## src/rtl/round_ctrl_if.sv

```systemverilog
// Player-datapath <-> round sequencer bundle; master drives the game events, slave is round_ctrl.
interface round_ctrl_if;
    logic       start;
    logic       pause;
    logic       hit;
    logic [2:0] lives;
    logic       wave_clear;
    logic       play;
    logic       player_clr;
    logic       freeze;
    logic       gameover;
    logic [3:0] wave;
    logic [1:0] state;

    modport master (
        output start, pause, hit, lives, wave_clear,
        input  play, player_clr, freeze, gameover, wave, state
    );

    modport slave (
        input  start, pause, hit, lives, wave_clear,
        output play, player_clr, freeze, gameover, wave, state
    );
endinterface

```

## src/rtl/round_ctrl.sv

```systemverilog
// Round sequencer: IDLE -> RUN <-> RESPAWN, RUN -> OVER -> IDLE, with every output registered.
// Pause support (toggle on pause edge while in RUN) is compiled in with ROUND_CTRL_PAUSE_EN.
module round_ctrl #(
    parameter int RESPAWN_CYCLES = 120,
    parameter int OVER_CYCLES    = 600,
    parameter int MAX_WAVE       = 9
) (
    input  logic        dclk,
    input  logic        clr,
    round_ctrl_if.slave bus
);
    typedef enum logic [1:0] {
        IDLE    = 2'd0,
        RUN     = 2'd1,
        RESPAWN = 2'd2,
        OVER    = 2'd3
    } state_e;

    localparam logic [9:0] RESPAWN_LOAD = 10'(RESPAWN_CYCLES - 1);
    localparam logic [9:0] OVER_LOAD    = 10'(OVER_CYCLES - 1);
    localparam logic [3:0] WAVE_MAX     = 4'(MAX_WAVE);

    state_e     state_q, state_d;
    logic [9:0] cnt_q, cnt_d;
    logic [3:0] wave_q, wave_d;
    logic       start_q, pause_q;
    logic       paused_q, paused_d;
    logic       start_ev, pause_ev;
    logic       clr_evt;
    logic       play_q, play_d;
    logic       freeze_q, freeze_d;
    logic       gameover_q, gameover_d;
    logic       player_clr_q, player_clr_d;

    assign start_ev = bus.start & ~start_q;
    assign pause_ev = bus.pause & ~pause_q;

    always_ff @(posedge dclk) begin
        if (clr) begin
            state_q      <= IDLE;
            cnt_q        <= '0;
            wave_q       <= '0;
            start_q      <= 1'b0;
            pause_q      <= 1'b0;
            play_q       <= 1'b0;
            freeze_q     <= 1'b1;
            gameover_q   <= 1'b0;
            player_clr_q <= 1'b0;
        end else begin
            state_q      <= state_d;
            cnt_q        <= cnt_d;
            wave_q       <= wave_d;
            start_q      <= bus.start;
            pause_q      <= bus.pause;
            play_q       <= play_d;
            freeze_q     <= freeze_d;
            gameover_q   <= gameover_d;
            player_clr_q <= player_clr_d;
        end
    end

`ifdef ROUND_CTRL_PAUSE_EN
    always_ff @(posedge dclk) begin
        if (clr) begin
            paused_q <= 1'b0;
        end else begin
            paused_q <= paused_d;
        end
    end
`else
    logic unused_pause;
    assign paused_q     = 1'b0;
    assign unused_pause = pause_ev;
`endif

    always_comb begin
        state_d  = state_q;
        cnt_d    = cnt_q;
        wave_d   = wave_q;
        paused_d = 1'b0;
        clr_evt  = 1'b0;
        case (state_q)
            IDLE: begin
                if (start_ev) begin
                    state_d = RUN;
                    wave_d  = 4'd1;
                    clr_evt = 1'b1;
                end
            end
            RUN: begin
`ifdef ROUND_CTRL_PAUSE_EN
                paused_d = paused_q ^ pause_ev;
`endif
                // A hit outranks a simultaneous wave_clear; a paused round ignores both.
                if (!paused_q) begin
                    if (bus.hit && (bus.lives >= 3'd2)) begin
                        state_d = RESPAWN;
                        cnt_d   = RESPAWN_LOAD;
                        clr_evt = 1'b1;
                    end else if (bus.hit || (bus.lives == 3'd0)) begin
                        state_d = OVER;
                        cnt_d   = OVER_LOAD;
                    end else if (bus.wave_clear) begin
                        if (wave_q < WAVE_MAX) begin
                            wave_d = wave_q + 4'd1;
                        end
                        clr_evt = 1'b1;
                    end
                end
                if (state_d != RUN) begin
                    paused_d = 1'b0;
                end
            end
            RESPAWN: begin
                if (cnt_q == 10'd0) begin
                    state_d = RUN;
                end else begin
                    cnt_d = cnt_q - 10'd1;
                end
            end
            OVER: begin
                if (cnt_q == 10'd0) begin
                    state_d = IDLE;
                    wave_d  = 4'd0;
                end else begin
                    cnt_d = cnt_q - 10'd1;
                end
            end
            default: state_d = IDLE;
        endcase
    end

    // Outputs are decoded from the next state so they register alongside it.
    always_comb begin
        play_d       = (state_d != IDLE);
        freeze_d     = (state_d != RUN) | paused_d;
        gameover_d   = (state_d == OVER);
        player_clr_d = clr_evt & ~player_clr_q;
    end

    assign bus.state      = state_q;
    assign bus.play       = play_q;
    assign bus.freeze     = freeze_q;
    assign bus.gameover   = gameover_q;
    assign bus.player_clr = player_clr_q;
    assign bus.wave       = wave_q;
endmodule
```

## src/flat_wrapper.sv

```systemverilog
// flat-port wrapper written by rule: the top's interface ports become plain ports
module round_ctrl_flat 
#(
    parameter int RESPAWN_CYCLES = 120,
    parameter int OVER_CYCLES    = 600,
    parameter int MAX_WAVE       = 9
)
  (dclk, clr, bus_start, bus_pause, bus_hit, bus_lives, bus_wave_clear, bus_play, bus_player_clr, bus_freeze, bus_gameover, bus_wave, bus_state);
  round_ctrl_if bus_i ();
  input  logic dclk;
  input  logic clr;
  input wire logic [$bits(bus_i.start)-1:0] bus_start;
  input wire logic [$bits(bus_i.pause)-1:0] bus_pause;
  input wire logic [$bits(bus_i.hit)-1:0] bus_hit;
  input wire logic [$bits(bus_i.lives)-1:0] bus_lives;
  input wire logic [$bits(bus_i.wave_clear)-1:0] bus_wave_clear;
  output wire logic [$bits(bus_i.play)-1:0] bus_play;
  output wire logic [$bits(bus_i.player_clr)-1:0] bus_player_clr;
  output wire logic [$bits(bus_i.freeze)-1:0] bus_freeze;
  output wire logic [$bits(bus_i.gameover)-1:0] bus_gameover;
  output wire logic [$bits(bus_i.wave)-1:0] bus_wave;
  output wire logic [$bits(bus_i.state)-1:0] bus_state;
  assign bus_i.start = bus_start;
  assign bus_i.pause = bus_pause;
  assign bus_i.hit = bus_hit;
  assign bus_i.lives = bus_lives;
  assign bus_i.wave_clear = bus_wave_clear;
  assign bus_play = bus_i.play;
  assign bus_player_clr = bus_i.player_clr;
  assign bus_freeze = bus_i.freeze;
  assign bus_gameover = bus_i.gameover;
  assign bus_wave = bus_i.wave;
  assign bus_state = bus_i.state;
  round_ctrl #(.RESPAWN_CYCLES(RESPAWN_CYCLES), .OVER_CYCLES(OVER_CYCLES), .MAX_WAVE(MAX_WAVE)) u_core (.dclk(dclk), .clr(clr), .bus(bus_i));
endmodule
```

## config.mk

```make
export PLATFORM = ihp-sg13g2
export DESIGN_NAME = round_ctrl_flat
export DESIGN_NICKNAME = d
export VERILOG_FILES = /design/src/rtl/round_ctrl_if.sv /design/src/rtl/round_ctrl.sv /design/src/flat_wrapper.sv
export SDC_FILE = /design/constraint.sdc
export NUM_CORES = 1
export LEC_CHECK = 0
export BUFFER_PORTS_ARGS = -buffer_cell sg13g2_buf_2
export CAP_MARGIN = 0
export CORE_AREA = 25 25 88 91
export DETAILED_ROUTE_END_ITERATION = 16
export DIE_AREA = 0 0 113 116
export GPL_TIMING_DRIVEN = 0
export PLACE_DENSITY = 0.75
export SYNTH_ARGS = -nofsm -noshare
export SYNTH_HDL_FRONTEND = slang
export SYNTH_SLANG_ARGS = --single-unit
```

## constraint.sdc

```tcl
create_clock -name dclk -period 2.1 [get_ports dclk]
set_input_delay 0.105 -clock dclk [delete_from_list [all_inputs] [get_ports dclk]]
set_output_delay 0.105 -clock dclk [all_outputs]
set_load 0.02 [all_outputs]
```

## ihp-sg13g2_excerpts/config.mk

```make
# Some lines of ihp-sg13g2/config.mk
# A value set with ?= is a default, which the design's own settings replace.
export DONT_USE_CELLS += \
sg13g2_lgcp_1 \
sg13g2_sighold \
sg13g2_slgcp_1 \
sg13g2_dfrbp_2
export CORE_MARGIN ?= 17.5
export PLACE_DENSITY ?= 0.65
export MIN_ROUTING_LAYER    ?= Metal2
export MAX_ROUTING_LAYER    ?= Metal5
```

## ihp-sg13g2_excerpts/tech.lef

```lef
# Some lines of ihp-sg13g2/lef/sg13g2_tech.lef
LAYER Metal2
  TYPE ROUTING ;
  DIRECTION VERTICAL ;
  PITCH 0.48 ;
  WIDTH 0.20 ;
END Metal2
LAYER Metal3
  TYPE ROUTING ;
  DIRECTION HORIZONTAL ;
  PITCH 0.42 ;
  WIDTH 0.20 ;
END Metal3
LAYER Metal4
  TYPE ROUTING ;
  DIRECTION VERTICAL ;
  PITCH 0.48 ;
  WIDTH 0.20 ;
END Metal4
LAYER Metal5
  TYPE ROUTING ;
  DIRECTION HORIZONTAL ;
  PITCH 0.42 ;
  WIDTH 0.20 ;
END Metal5
# Some lines of ihp-sg13g2/lef/sg13g2_stdcell.lef
SITE CoreSite
  CLASS CORE ;
  SIZE 0.48 BY 3.78 ;
END CoreSite
```

## ihp-sg13g2_excerpts/setRC.tcl

```tcl
# Some lines of ihp-sg13g2/setRC.tcl
# Resistance in kohm and capacitance in pF, per um of wire. Final timing uses extracted values instead.
set_layer_rc -layer Metal2 -resistance 2.53519E-03 -capacitance 1.69121E-04
set_layer_rc -layer Metal3 -resistance 1.54329E-03 -capacitance 1.82832E-04
set_layer_rc -layer Metal4 -resistance 6.31424E-04 -capacitance 1.66454E-04
set_layer_rc -layer Metal5 -resistance 6.84051E-04 -capacitance 8.57431E-05
set_wire_rc -signal -resistance 2.07259E-03 -capacitance 1.73072E-04
set_wire_rc -clock -resistance 2.48603E-03 -capacitance 1.44812E-04
```

## ihp-sg13g2_excerpts/cells.lib

```liberty
/* Excerpt of the cell library that the flow read, with its values unchanged. Cells: for some kinds
   of gate, the type with the most instances after synthesis of run 1. Some cells of the worst setup
   path after synthesis of run 1 are included. Some of that path's arcs have their delay table, with
   only the index points near the path's slews and loads. Further tables are examples, with their
   first few index points only. Everything else is left out. */
/* ihp-sg13g2/lib/sg13g2_stdcell_typ_1p20V_25C.lib */
library (sg13g2_stdcell_typ_1p20V_25C) {
  delay_model : table_lookup;
  capacitive_load_unit (1,pf);
  leakage_power_unit : "1pW";
  time_unit : "1ns";
  voltage_unit : "1V";
  nom_temperature : 25;
  nom_voltage : 1.2;
  operating_conditions (sg13g2_stdcell_typ_1p20V_25C) {
    process : 1;
    temperature : 25;
    voltage : 1.2;
  }
  lu_table_template (TIMING_DELAY_7x7ds1) {
    variable_1 : input_net_transition;
    variable_2 : total_output_net_capacitance;
  }
  power_lut_template (passive_POWER_7x1ds1) {
    variable_1 : input_transition_time;
  }
  cell (sg13g2_a21oi_1) {
    area : 9.072;
    cell_leakage_power : 114.477;
    pin (Y) {
      direction : "output";
      function : "!((A1*A2)+B1)";
    }
    pin (A1) {
      direction : "input";
      capacitance : 0.00301392;
      rise_capacitance : 0.00298592;
      fall_capacitance : 0.00304192;
    }
    pin (A2) {
      direction : "input";
      capacitance : 0.00304949;
      rise_capacitance : 0.00309582;
      fall_capacitance : 0.00300316;
    }
    pin (B1) {
      direction : "input";
      capacitance : 0.00287829;
      rise_capacitance : 0.0029488;
      fall_capacitance : 0.00280779;
    }
  }
  cell (sg13g2_and3_1) {
    area : 12.7008;
    pin (X) {
      direction : "output";
      function : "(A*B*C)";
      timing () {
        related_pin : "C";
        timing_sense : positive_unate;
        timing_type : combinational;
        cell_fall (TIMING_DELAY_7x7ds1) {
          index_1 ("0.0186, 0.0966, 0.174");
          index_2 ("0.001, 0.0234");
          values ( \
            "0.0691248, 0.127808", \
            "0.107598, 0.167", \
            "0.133672, 0.194448" \
          );
        }
      }
    }
    pin (A) {
      direction : "input";
      capacitance : 0.00253572;
      rise_capacitance : 0.0025286;
      fall_capacitance : 0.00254283;
    }
    pin (B) {
      direction : "input";
      capacitance : 0.00251441;
      rise_capacitance : 0.00255653;
      fall_capacitance : 0.00247229;
    }
    pin (C) {
      direction : "input";
      capacitance : 0.00252248;
      rise_capacitance : 0.00257661;
      fall_capacitance : 0.00246835;
    }
  }
  cell (sg13g2_buf_4) {
    area : 14.5152;
    pin (X) {
      direction : "output";
      function : "A";
      timing () {
        related_pin : "A";
        timing_sense : positive_unate;
        timing_type : combinational;
        cell_fall (TIMING_DELAY_7x7ds1) {
          index_1 ("0.0186, 0.0966");
          index_2 ("0.001, 0.0936, 0.156");
          values ( \
            "0.0624446, 0.126646, 0.162059", \
            "0.0998451, 0.165055, 0.200625" \
          );
        }
      }
    }
    pin (A) {
      direction : "input";
      capacitance : 0.00370215;
      rise_capacitance : 0.0038592;
      fall_capacitance : 0.00354511;
    }
  }
  cell (sg13g2_dfrbpq_1) {
    area : 48.9888;
    cell_leakage_power : 510.516;
    pin (Q) {
      direction : "output";
      function : "IQ";
      timing () {
        related_pin : "CLK";
        timing_sense : non_unate;
        timing_type : rising_edge;
        cell_fall (TIMING_DELAY_7x7ds1) {
          index_1 ("0.0186, 0.0966, 0.174");
          index_2 ("0.001, 0.0234, 0.039");
          values ( \
            "0.154285, 0.209118, 0.243731", \
            "0.191894, 0.246853, 0.281603", \
            "0.217177, 0.272107, 0.306819" \
          );
        }
      }
    }
    pin (CLK) {
      direction : "input";
      capacitance : 0.00276968;
      rise_capacitance : 0.00296935;
      fall_capacitance : 0.00253673;
      internal_power () {
        rise_power (passive_POWER_7x1ds1) {
          index_1 ("0.0186, 0.0966, 0.174");
          values ( \
            "0.0110468, 0.0106605, 0.0106869" \
          );
        }
      }
    }
    pin (D) {
      direction : "input";
      capacitance : 0.00141962;
      rise_capacitance : 0.00140953;
      fall_capacitance : 0.00142972;
    }
    pin (RESET_B) {
      direction : "input";
      capacitance : 0.00508666;
      rise_capacitance : 0.00509659;
      fall_capacitance : 0.00507838;
    }
    ff (IQ,IQN) {
      clear : "RESET_B'";
      clocked_on : "CLK";
      next_state : "D";
    }
  }
  cell (sg13g2_nand3_1) {
    area : 9.072;
    pin (Y) {
      direction : "output";
      function : "!(A*B*C)";
      timing () {
        related_pin : "C";
        timing_sense : negative_unate;
        timing_type : combinational;
        cell_fall (TIMING_DELAY_7x7ds1) {
          index_1 ("0.0966, 0.174");
          index_2 ("0.001, 0.0234");
          values ( \
            "0.0828929, 0.223763", \
            "0.099889, 0.250183" \
          );
        }
      }
    }
    pin (A) {
      direction : "input";
      capacitance : 0.00287977;
      rise_capacitance : 0.00291574;
      fall_capacitance : 0.0028438;
    }
    pin (B) {
      direction : "input";
      capacitance : 0.00300949;
      rise_capacitance : 0.00311491;
      fall_capacitance : 0.00290407;
    }
    pin (C) {
      direction : "input";
      capacitance : 0.00297917;
      rise_capacitance : 0.00310025;
      fall_capacitance : 0.00285809;
    }
  }
  cell (sg13g2_nor2_1) {
    area : 7.2576;
    cell_leakage_power : 82.9235;
    pin (Y) {
      direction : "output";
      function : "!(A+B)";
    }
    pin (A) {
      direction : "input";
      capacitance : 0.00304068;
      rise_capacitance : 0.00301218;
      fall_capacitance : 0.00306918;
    }
    pin (B) {
      direction : "input";
      capacitance : 0.00291906;
      rise_capacitance : 0.00299277;
      fall_capacitance : 0.00284534;
    }
  }
  cell (sg13g2_nor4_2) {
    area : 21.7728;
    pin (Y) {
      direction : "output";
      function : "!(A+B+C+D)";
      timing () {
        related_pin : "B";
        timing_sense : negative_unate;
        timing_type : combinational;
        cell_rise (TIMING_DELAY_7x7ds1) {
          index_1 ("0.0186, 0.0966, 0.174");
          index_2 ("0.001, 0.0468, 0.078");
          values ( \
            "0.106402, 0.381209, 0.565723", \
            "0.131772, 0.407908, 0.592791", \
            "0.148284, 0.429142, 0.614416" \
          );
        }
      }
    }
    pin (A) {
      direction : "input";
      capacitance : 0.00575888;
      rise_capacitance : 0.00569235;
      fall_capacitance : 0.0058254;
    }
    pin (B) {
      direction : "input";
      capacitance : 0.00571716;
      rise_capacitance : 0.00569981;
      fall_capacitance : 0.0057345;
    }
    pin (C) {
      direction : "input";
      capacitance : 0.00567206;
      rise_capacitance : 0.00570015;
      fall_capacitance : 0.00564397;
    }
    pin (D) {
      direction : "input";
      capacitance : 0.00553397;
      rise_capacitance : 0.00571868;
      fall_capacitance : 0.00534926;
    }
  }
  cell (sg13g2_o21ai_1) {
    area : 9.072;
    cell_leakage_power : 126.64;
    pin (Y) {
      direction : "output";
      function : "!((A1+A2)*B1)";
    }
    pin (A1) {
      direction : "input";
      capacitance : 0.00337155;
      rise_capacitance : 0.00346418;
      fall_capacitance : 0.00327892;
    }
    pin (A2) {
      direction : "input";
      capacitance : 0.0033406;
      rise_capacitance : 0.00352754;
      fall_capacitance : 0.00315366;
    }
    pin (B1) {
      direction : "input";
      capacitance : 0.00320963;
      rise_capacitance : 0.00329962;
      fall_capacitance : 0.00311964;
    }
  }
  cell (sg13g2_or3_1) {
    area : 12.7008;
    pin (X) {
      direction : "output";
      function : "(A+B+C)";
      timing () {
        related_pin : "A";
        timing_sense : positive_unate;
        timing_type : combinational;
        cell_fall (TIMING_DELAY_7x7ds1) {
          index_1 ("0.0186, 0.0966, 0.174");
          index_2 ("0.001, 0.0234");
          values ( \
            "0.132965, 0.207909", \
            "0.159973, 0.235072", \
            "0.178827, 0.255109" \
          );
        }
      }
    }
    pin (A) {
      direction : "input";
      capacitance : 0.00259423;
      rise_capacitance : 0.00260481;
      fall_capacitance : 0.00258366;
    }
    pin (B) {
      direction : "input";
      capacitance : 0.00252763;
      rise_capacitance : 0.00256438;
      fall_capacitance : 0.00249088;
    }
    pin (C) {
      direction : "input";
      capacitance : 0.00240308;
      rise_capacitance : 0.00249939;
      fall_capacitance : 0.00230678;
    }
  }
}
```

== The excerpt's cells in the synthesized netlist of run 1 ==
Instances and area
  dfrbpq_1: count 21, total area 1028.8 um2
  a21oi_1: count 14, total area 127.0 um2
  nor2_1: count 14, total area 101.6 um2
  o21ai_1: count 12, total area 108.9 um2
  nand3_1: count 6, total area 54.4 um2
  or3_1: count 3, total area 38.1 um2
  and3_1: count 2, total area 25.4 um2
  nor4_2: count 1, total area 21.8 um2
  buf_4: count 1, total area 14.5 um2
  types not in the excerpt (19): count 64, total area 629.5 um2
  all cells: count 138, total area 2150.0 um2

== Worst setup path after synthesis of run 1, arc by arc ==
No wires, ideal clock.
Launch
  kind: register -> register
  clock arrival at the launching flip-flop: 0.0000 ns
Arc by arc
  dfrbpq_1: timing arc CLK -> Q, edge in and out rise -> fall, input transition 0.0000 ns, fanout 5, load capacitance 0.0203 pF, cell delay 0.1924 ns
  nor4_2: timing arc B -> Y, edge in and out fall -> rise, input transition 0.0697 ns, fanout 3, load capacitance 0.0085 pF, cell delay 0.1680 ns
  nand3_1: timing arc C -> Y, edge in and out rise -> fall, input transition 0.1354 ns, fanout 5, load capacitance 0.0141 pF, cell delay 0.1765 ns
  and2_1: timing arc B -> X, edge in and out fall -> fall, input transition 0.1502 ns, fanout 1, load capacitance 0.0036 pF, cell delay 0.1203 ns
  buf_4: timing arc A -> X, edge in and out fall -> fall, input transition 0.0266 ns, fanout 7, load capacitance 0.0209 pF, cell delay 0.0801 ns
  or3_1: timing arc A -> X, edge in and out fall -> fall, input transition 0.0311 ns, fanout 1, load capacitance 0.0025 pF, cell delay 0.1422 ns
  and3_1: timing arc C -> X, edge in and out fall -> fall, input transition 0.0341 ns, fanout 1, load capacitance 0.0014 pF, cell delay 0.0779 ns
End of the path
  data arrival time: 0.9574 ns
  required time: 1.9829 ns
  setup slack: 1.0255 ns

==> metrics.md, run 1 <==
| Metric | Value |
|---|---|
| Worst vdd ir | 0.00297 V |
| Die Ht | 116 um |
| Dominant cell type by area after synthesis | dfrbpq_1 |
| CTS tree | built |
| Yosys cell types | 28 |
| Core ar. | 4010 sq um |
| Final ANT Viol Nets | 0 |
| Slew @ Worst Pin | 390 ps |
| # Taps | 0 |
| Final Setup Violations | 0 |
| Synth top area share | 47.8% |
| WHS | 49.2 ps |
| Crit path capture type | flip-flop |
| Fillers | 222 |
| CTS Buf Count | 5 |
| Critical R2R Launch | u_core.cnt_q[6] |
| Detailed Place HPWL | 3.21 mm |
| H-tree depth | 2 |
| Flop-to-flop setup slack | 630 ps |
| Number of vias per cell | 6.12 |
| DR DRC count | 0 |
| Status | complete, no violations |
| Pre-antenna DRT Iters | 4 |
| Worst hold path class | in -> reg |
| Largest net degree at the start of global routing | 9 |
| Setup Skew | 7.31 ps |
| DR vias | 1145 |
| Startpoint types | flip-flop |
| CTS root buf | buf_2 |
| WL/cell | 22.5 um |
| Critical Path AT | 1550 ps |
| Max Slew Vio Count | 0 |
| Die Wd | 113 um |
| Post-synthesis average cell area | 15.6 sq um |
| Post-CTS setup buffers | 0 |
| Setup_tns | 0 ps |
| CTS Sinks | 21 |
| Final period utilization | 70.2% |
| # resized after CTS | 0 |
| Initial antenna violation count | 0 |
| Post-Route WL | 4.21 mm |
| Cell area power density | 361 nW/um^2 |
| Worst EP required | 2180 ps |
| Reg2Reg Depth | 7 |
| WL Metal4 | 191 um |
| Starting DRT DRC Count | 85 |
| Post-CTS Hold Buffers | 0 |
| Pins over their fanout limit | 0 |
| Layout cell share with drive strength beyond 1 | 15.5% |
| Antenna diodes | 0 |
| Reg clk slew, reported paths | 70 ps |
| Global route overflow | 0 |
| Hold Vio Cnt, Final | 0 |
| IO buf count | 16 |
| Synth Instances | 138 |
| Clock Path Buffers | 2 |
| Crit path max fanout | 8 |
| Area delta synth->final | 18.1% |
| Metal3 wire len | 1.66 mm |
| Leak pwr | 101 nW |
| Ports | 19 |
| Final worst path period need | 1470 ps |
| RR Endpoint | u_core.cnt_q[2] |
| Post-synthesis sequential area ratio | 47.8% |
| YS warnings | 1 |
| Crit path to | u_core.cnt_q[2] |
| Gr usage total | 4.84% |
| Initial Utilization | 53.6% |
| Core Rows | 17 |
| GPL Wtd Cong | 0.458 |
| Top cells by area, synth | dfrbpq_1, a21oi_1, o21ai_1 |
| Total of max-cap violations | 0 |
| Relative slew slack | 84.4% |
| NumNets Final | 195 |
| Critical path class | reg -> reg |
| Post-Syn Area | 2150 sq um |
| #FFs+latches synth | 21 |
| First-pass GRT wire length | 7.03 mm |
| Vias in the first global route | 1130 |
| Fmax | 0.679 GHz |
| Die Area | 13100 sq um |
| Metal2 wire length | 2.35 mm |
| Skew-Pair Late Insertion Delay | 200 ps |
| Unrepaired setup endpoints after global routing | no |
| Crit. Startpoint | u_core.cnt_q[6] |
[kinds of logic (layout without fill, tap and decap cells)]
kind of cell	count (synthesis)	after routing	share of synthesized area, %
xor gates and xnor gates	1	1	0.675
and+or+nand+nor	65	65	28.8
other	1	21	0.338
muxes	1	1	0.844
DFF	21	21	47.8
AOI/OAI and AO/OA	36	36	17.3
buffers and inverters	13	42	4.22
[final cells by class]
type / count / area (sq um) / area share, %
buffer: 6 / 52.6 / 2.07
clock buffer: 5 / 45.4 / 1.79
clock inverter: 3 / 16.3 / 0.643
inverter: 7 / 38.1 / 1.50
multi-input combinational: 103 / 1020 / 40.3
sequential: 21 / 1030 / 40.5
tie: 21 / 152 / 6.00
timing repair buffer: 21 / 181 / 7.15
[worst min-delay path by stage]
stage                     cells past startpoint             startpoint                    end  slack [ps]
final                                         2                    clr        u_core.cnt_q[3]          50
after floorplan                               2              bus_start         u_core.start_q         200
after global routing                          2                    clr        u_core.cnt_q[3]          30
after detailed placement                      1  u_core.bus.player_clr  u_core.bus.player_clr         250
after global placement                        1  u_core.bus.player_clr  u_core.bus.player_clr         250
after CTS                                     2                    clr        u_core.cnt_q[3]          40
[report_power, final]
| group | internal, mW | total (mW) | switching, mW |
|---|---|---|---|
| clock network | 0.0519 | 0.139 | 0.0869 |
| logic | 0.0731 | 0.183 | 0.110 |
| registers | 0.577 | 0.595 | 0.0178 |
[cells in the final DEF, fill, tap and decap left out]
| cell type | netlist | routed |
|---|---|---|
| buf_2 | 1 | 22 |
| dfrbpq_1 | 21 | 21 |
| tiehi | 1 | 21 |
| nor2_1 | 14 | 14 |
| a21oi_1 | 14 | 14 |
| o21ai_1 | 12 | 12 |
| inv_1 | 7 | 10 |
| buf_1 | 4 | 9 |
| nand2b_1 | 7 | 7 |
| a221oi_1 | 7 | 7 |
| and2_1 | 6 | 6 |
| nand3_1 | 6 | 6 |
| nand2_1 | 6 | 6 |
| nor3_1 | 5 | 5 |
| nor2b_1 | 4 | 4 |
| or3_1 | 3 | 3 |
| nor4_1 | 3 | 3 |
| or2_1 | 3 | 3 |
| nor2b_2 | 2 | 2 |
| nor3_2 | 2 | 2 |
| a22oi_1 | 2 | 2 |
| and3_1 | 2 | 2 |
| nor4_2 | 1 | 1 |
| xnor2_1 | 1 | 1 |
| buf_4 | 1 | 1 |
| or4_2 | 1 | 1 |
| a21o_1 | 1 | 1 |
| mux2_1 | 1 | 1 |
[metrics by stage]
stage | cells | power [mW] | utilization, % | setup WS (ps) | cell area [sq um]
after global routing | 187 | 0.963 | 63.3 | 510 | 2540
after global placement | 174 | 0.774 | 60.9 | 815 | 2440
after floorplan | 158 | 0.731 | - | 1030 | 2300
final | 187 | 0.917 | 63.3 | 627 | 2540
after detailed placement | 179 | 0.783 | 61.8 | 676 | 2480
after CTS | 187 | 0.921 | 63.3 | 637 | 2540
[registers in the layout, summed over array words and instances (netlist names)]
register	count
u_core.bus.freeze	1
u_core.bus.gameover	1
u_core.bus.play	1
u_core.bus.wave	4
u_core.start_q	1
u_core.bus.state	2
u_core.cnt_q	10
u_core.bus.player_clr	1
[layer usage]
metal,part of all wire (%),global-route usage (%),up-vias
Metal5,0,0,-
Metal4,4.5,0,0
Metal3,39,6.91,40
Metal2,56,13.0,523
Metal1,-,-,582
[cell usage after synthesis]
cell type	instances
mux2_1	1
and2_1	6
xnor2_1	1
a21oi_1	14
a21o_1	1
tiehi	1
nor2b_2	2
o21ai_1	12
buf_1	4
nor3_1	5
inv_1	7
or2_1	3
buf_2	1
dfrbpq_1	21
nand3_1	6
a22oi_1	2
and3_1	2
nand2_1	6
nand2b_1	7
nor2_1	14
buf_4	1
or3_1	3
or4_2	1
nor4_1	3
a221oi_1	7
nor3_2	2
nor4_2	1
nor2b_1	4
[critical path: stages (launching register included)]
cell and delay (ps):
dfrbpq_1 240, nor4_2 230, nand3_1 260, a22oi_1 150, buf_2 120, buf_1 170
or2_1 130, a221oi_1 70
(Power assumes the default switching activity.)
==> inputs of run 2 (changes only) <==
- clock period: 2.1 -> 1.4 ns (I/O delays scaled with it)
==> run 2 against run 1 <==
Against the previous run:
- non-clock buffer count grew 4
- via count up 2.3%
- maximum frequency is 8.3% higher
- design area rose by 1.6%
- critical path type unchanged
- die area stayed put
- clock skew up 1.8 ps
==> metrics.md, run 2 (synthesis gave the netlist of run 1 again) <==
| Metric | Value |
|---|---|
| Pre-antenna DRT Iters | 4 |
| Final Setup Violations | 0 |
| Setup_tns | 0 ps |
| Metal3 wire len | 1.68 mm |
| Slowest CP cell | dfrbpq_1 |
| Comb power frac | 21.0% |
| Unrepaired setup endpoints after global routing | no |
| Placed cell areas | 2480 sq um |
| Post-Route WL | 4.26 mm |
| Total of max-cap violations | 0 |
| Final ANT Viol Nets | 0 |
| Ports | 19 |
| Clock power frac | 15.1% |
| Crit path max fanout | 7 |
| Relative slew slack | 85.0% |
| Gr usage total | 4.92% |
| Fin util | 64.3% |
| Die Wd | 113 um |
| Worst EP required | 1480 ps |
| Largest Register | u_core.cnt_q |
| CTS Sinks | 21 |
| WL Metal4 | 189 um |
| Crit path buf inv count | 2 |
| Final period utilization | 97.2% |
| Most common cell after layout, fill and taps aside | buf_2 |
| First-pass GRT wire length | 7.13 mm |
| Initial antenna violation count | 0 |
| Top cell family by delay on the critical path | simple AND/OR/NAND/NOR gates |
| Switching pwr | 331 uW |
| Layout cell share with drive strength beyond 1 | 16.2% |
| Pins over their fanout limit | 0 |
| Post-Layout Inst Area | 2580 sq um |
| Starting DRT DRC Count | 66 |
| Status | complete, no violations |
| DR DRC count | 0 |
| Max Slew Vio Count | 0 |
| Global route overflow | 0 |
| Die Ht | 116 um |
| Number of vias per cell | 6.13 |
| Sw Ratio | 23.7% |
| Slew @ Worst Pin | 375 ps |
| H-tree depth | 2 |
| Critical path, cell by cell | nor4_2, nand3_1, buf_1, and2_1, buf_4, o21ai_1, and3_1 |
| Most frequent cells in the layout | buf_2, dfrbpq_1, tiehi |
| Fmax | 0.735 GHz |
| Fillers | 223 |
| CTS tree | built |
| GPL Wtd Cong | 0.458 |
| Largest register FFs | 10 |
| Core ar. | 4010 sq um |
| Slowest stage delay, CP | 240 ps |
| Core Rows | 17 |
| CTS root buf | buf_2 |
| Leak pwr | 98.5 nW |
| Dpl cells | 179 |
| Cell area power density | 541 nW/um^2 |
| # Taps | 0 |
| IO buf count | 16 |
| Worst hold path class | in -> reg |
| Clock Path Buffers | 2 |
| Skew-Pair Late Insertion Delay | 200 ps |
| Antenna diodes | 0 |
| Area delta synth->final | 20.0% |
| Sequential power share | 63.9% |
| Vias in the first global route | 1154 |
| Final worst path period need | 1360 ps |
| Finished Layout Cells | 191 |
| Worst vdd ir | 0.00445 V |
| Critical path class | reg -> reg |
| NumNets Final | 199 |
| Crit path capture type | flip-flop |
| Initial Utilization | 53.6% |
| Setup Skew | 9.15 ps |
| Pint | 1.07 mW |
| Detailed Place HPWL | 3.21 mm |
| Die Area | 13100 sq um |
| Reg clk slew, reported paths | 70 ps |
| Startpoint types | flip-flop |
| Largest net degree at the start of global routing | 9 |
| Metal2 wire length | 2.39 mm |
| Critical Path AT | 1440 ps |
| Hold Vio Cnt, Final | 0 |
| DR vias | 1171 |
| Power Total | 1.40 mW |
| CTS Buf Count | 5 |
| WL/cell | 22.3 um |
-- run 2: changes by cell type in the layout (fill, tap and decap cells not counted), sizes merged --
| cell | delta |
|---|---|
| dlygate4sd3 | +1 |
| buf | +3 |
-- run 2: per-layer routing --
metal	up-vias	GRT usage [%]	share of wire [%]
Metal4	0	0	4.4
Metal3	51	7.22	39
Metal2	532	13.0	56
Metal1	588	-	-
Metal5	-	0	0
-- run 2: timing repair --
item	CTS	global route
pin swaps	1	0
hold buffers	0	1
setup buffers	3	0
gates resized for setup	0	1
hold endpoints to repair	0	1
setup endpoints to repair	6	6
-- run 2: final timing paths --
kind                          from                    end  slack [ps]  cells after the start
max                u_core.cnt_q[6]     u_core.bus.wave[0]          40                      7
min                      bus_start         u_core.start_q          30                      3
max reg2reg        u_core.cnt_q[6]     u_core.bus.wave[0]          40                      7
min reg2reg  u_core.bus.player_clr  u_core.bus.player_clr         270                      1
-- run 2: stage by stage --
step | hold slack [ps] | setup WS, ps
6_report | 33.1 | 39.3
2_1_floorplan | 167 | 325
5_1_grt | 22.2 | 9.18
4_1_cts | 1.52 | 85.9
3_5_place_dp | 221 | -24.2
3_3_place_gp | 242 | 115
-- run 2: area by class of cell --
class                   count  area (sq um)  share of cell area (%)
flip-flops and latches     21          1030                    39.9
multi-input cells         103          1020                    39.7
repair buffers             25           223                    8.65
tie cells                  21           152                    5.91
plain buffers               6          52.6                    2.04
clock buffers               5          45.4                    1.76
inverters                   7          38.1                    1.48
clock inverters             3          16.3                   0.633
-- run 2: power groups by stage --
stage	clock network [mW]	logic [mW]	registers (mW)
2_1_floorplan	0	0.179	0.916
4_1_cts	0.220	0.285	0.892
3_5_place_dp	0	0.267	0.907
6_report	0.211	0.293	0.892
3_3_place_gp	0	0.253	0.909
5_1_grt	0.245	0.327	0.894
-- run 2: worst min-delay path, stage by stage --
cell    delay [ps]
buf_2           60
inv_1           40
nor2_1          40
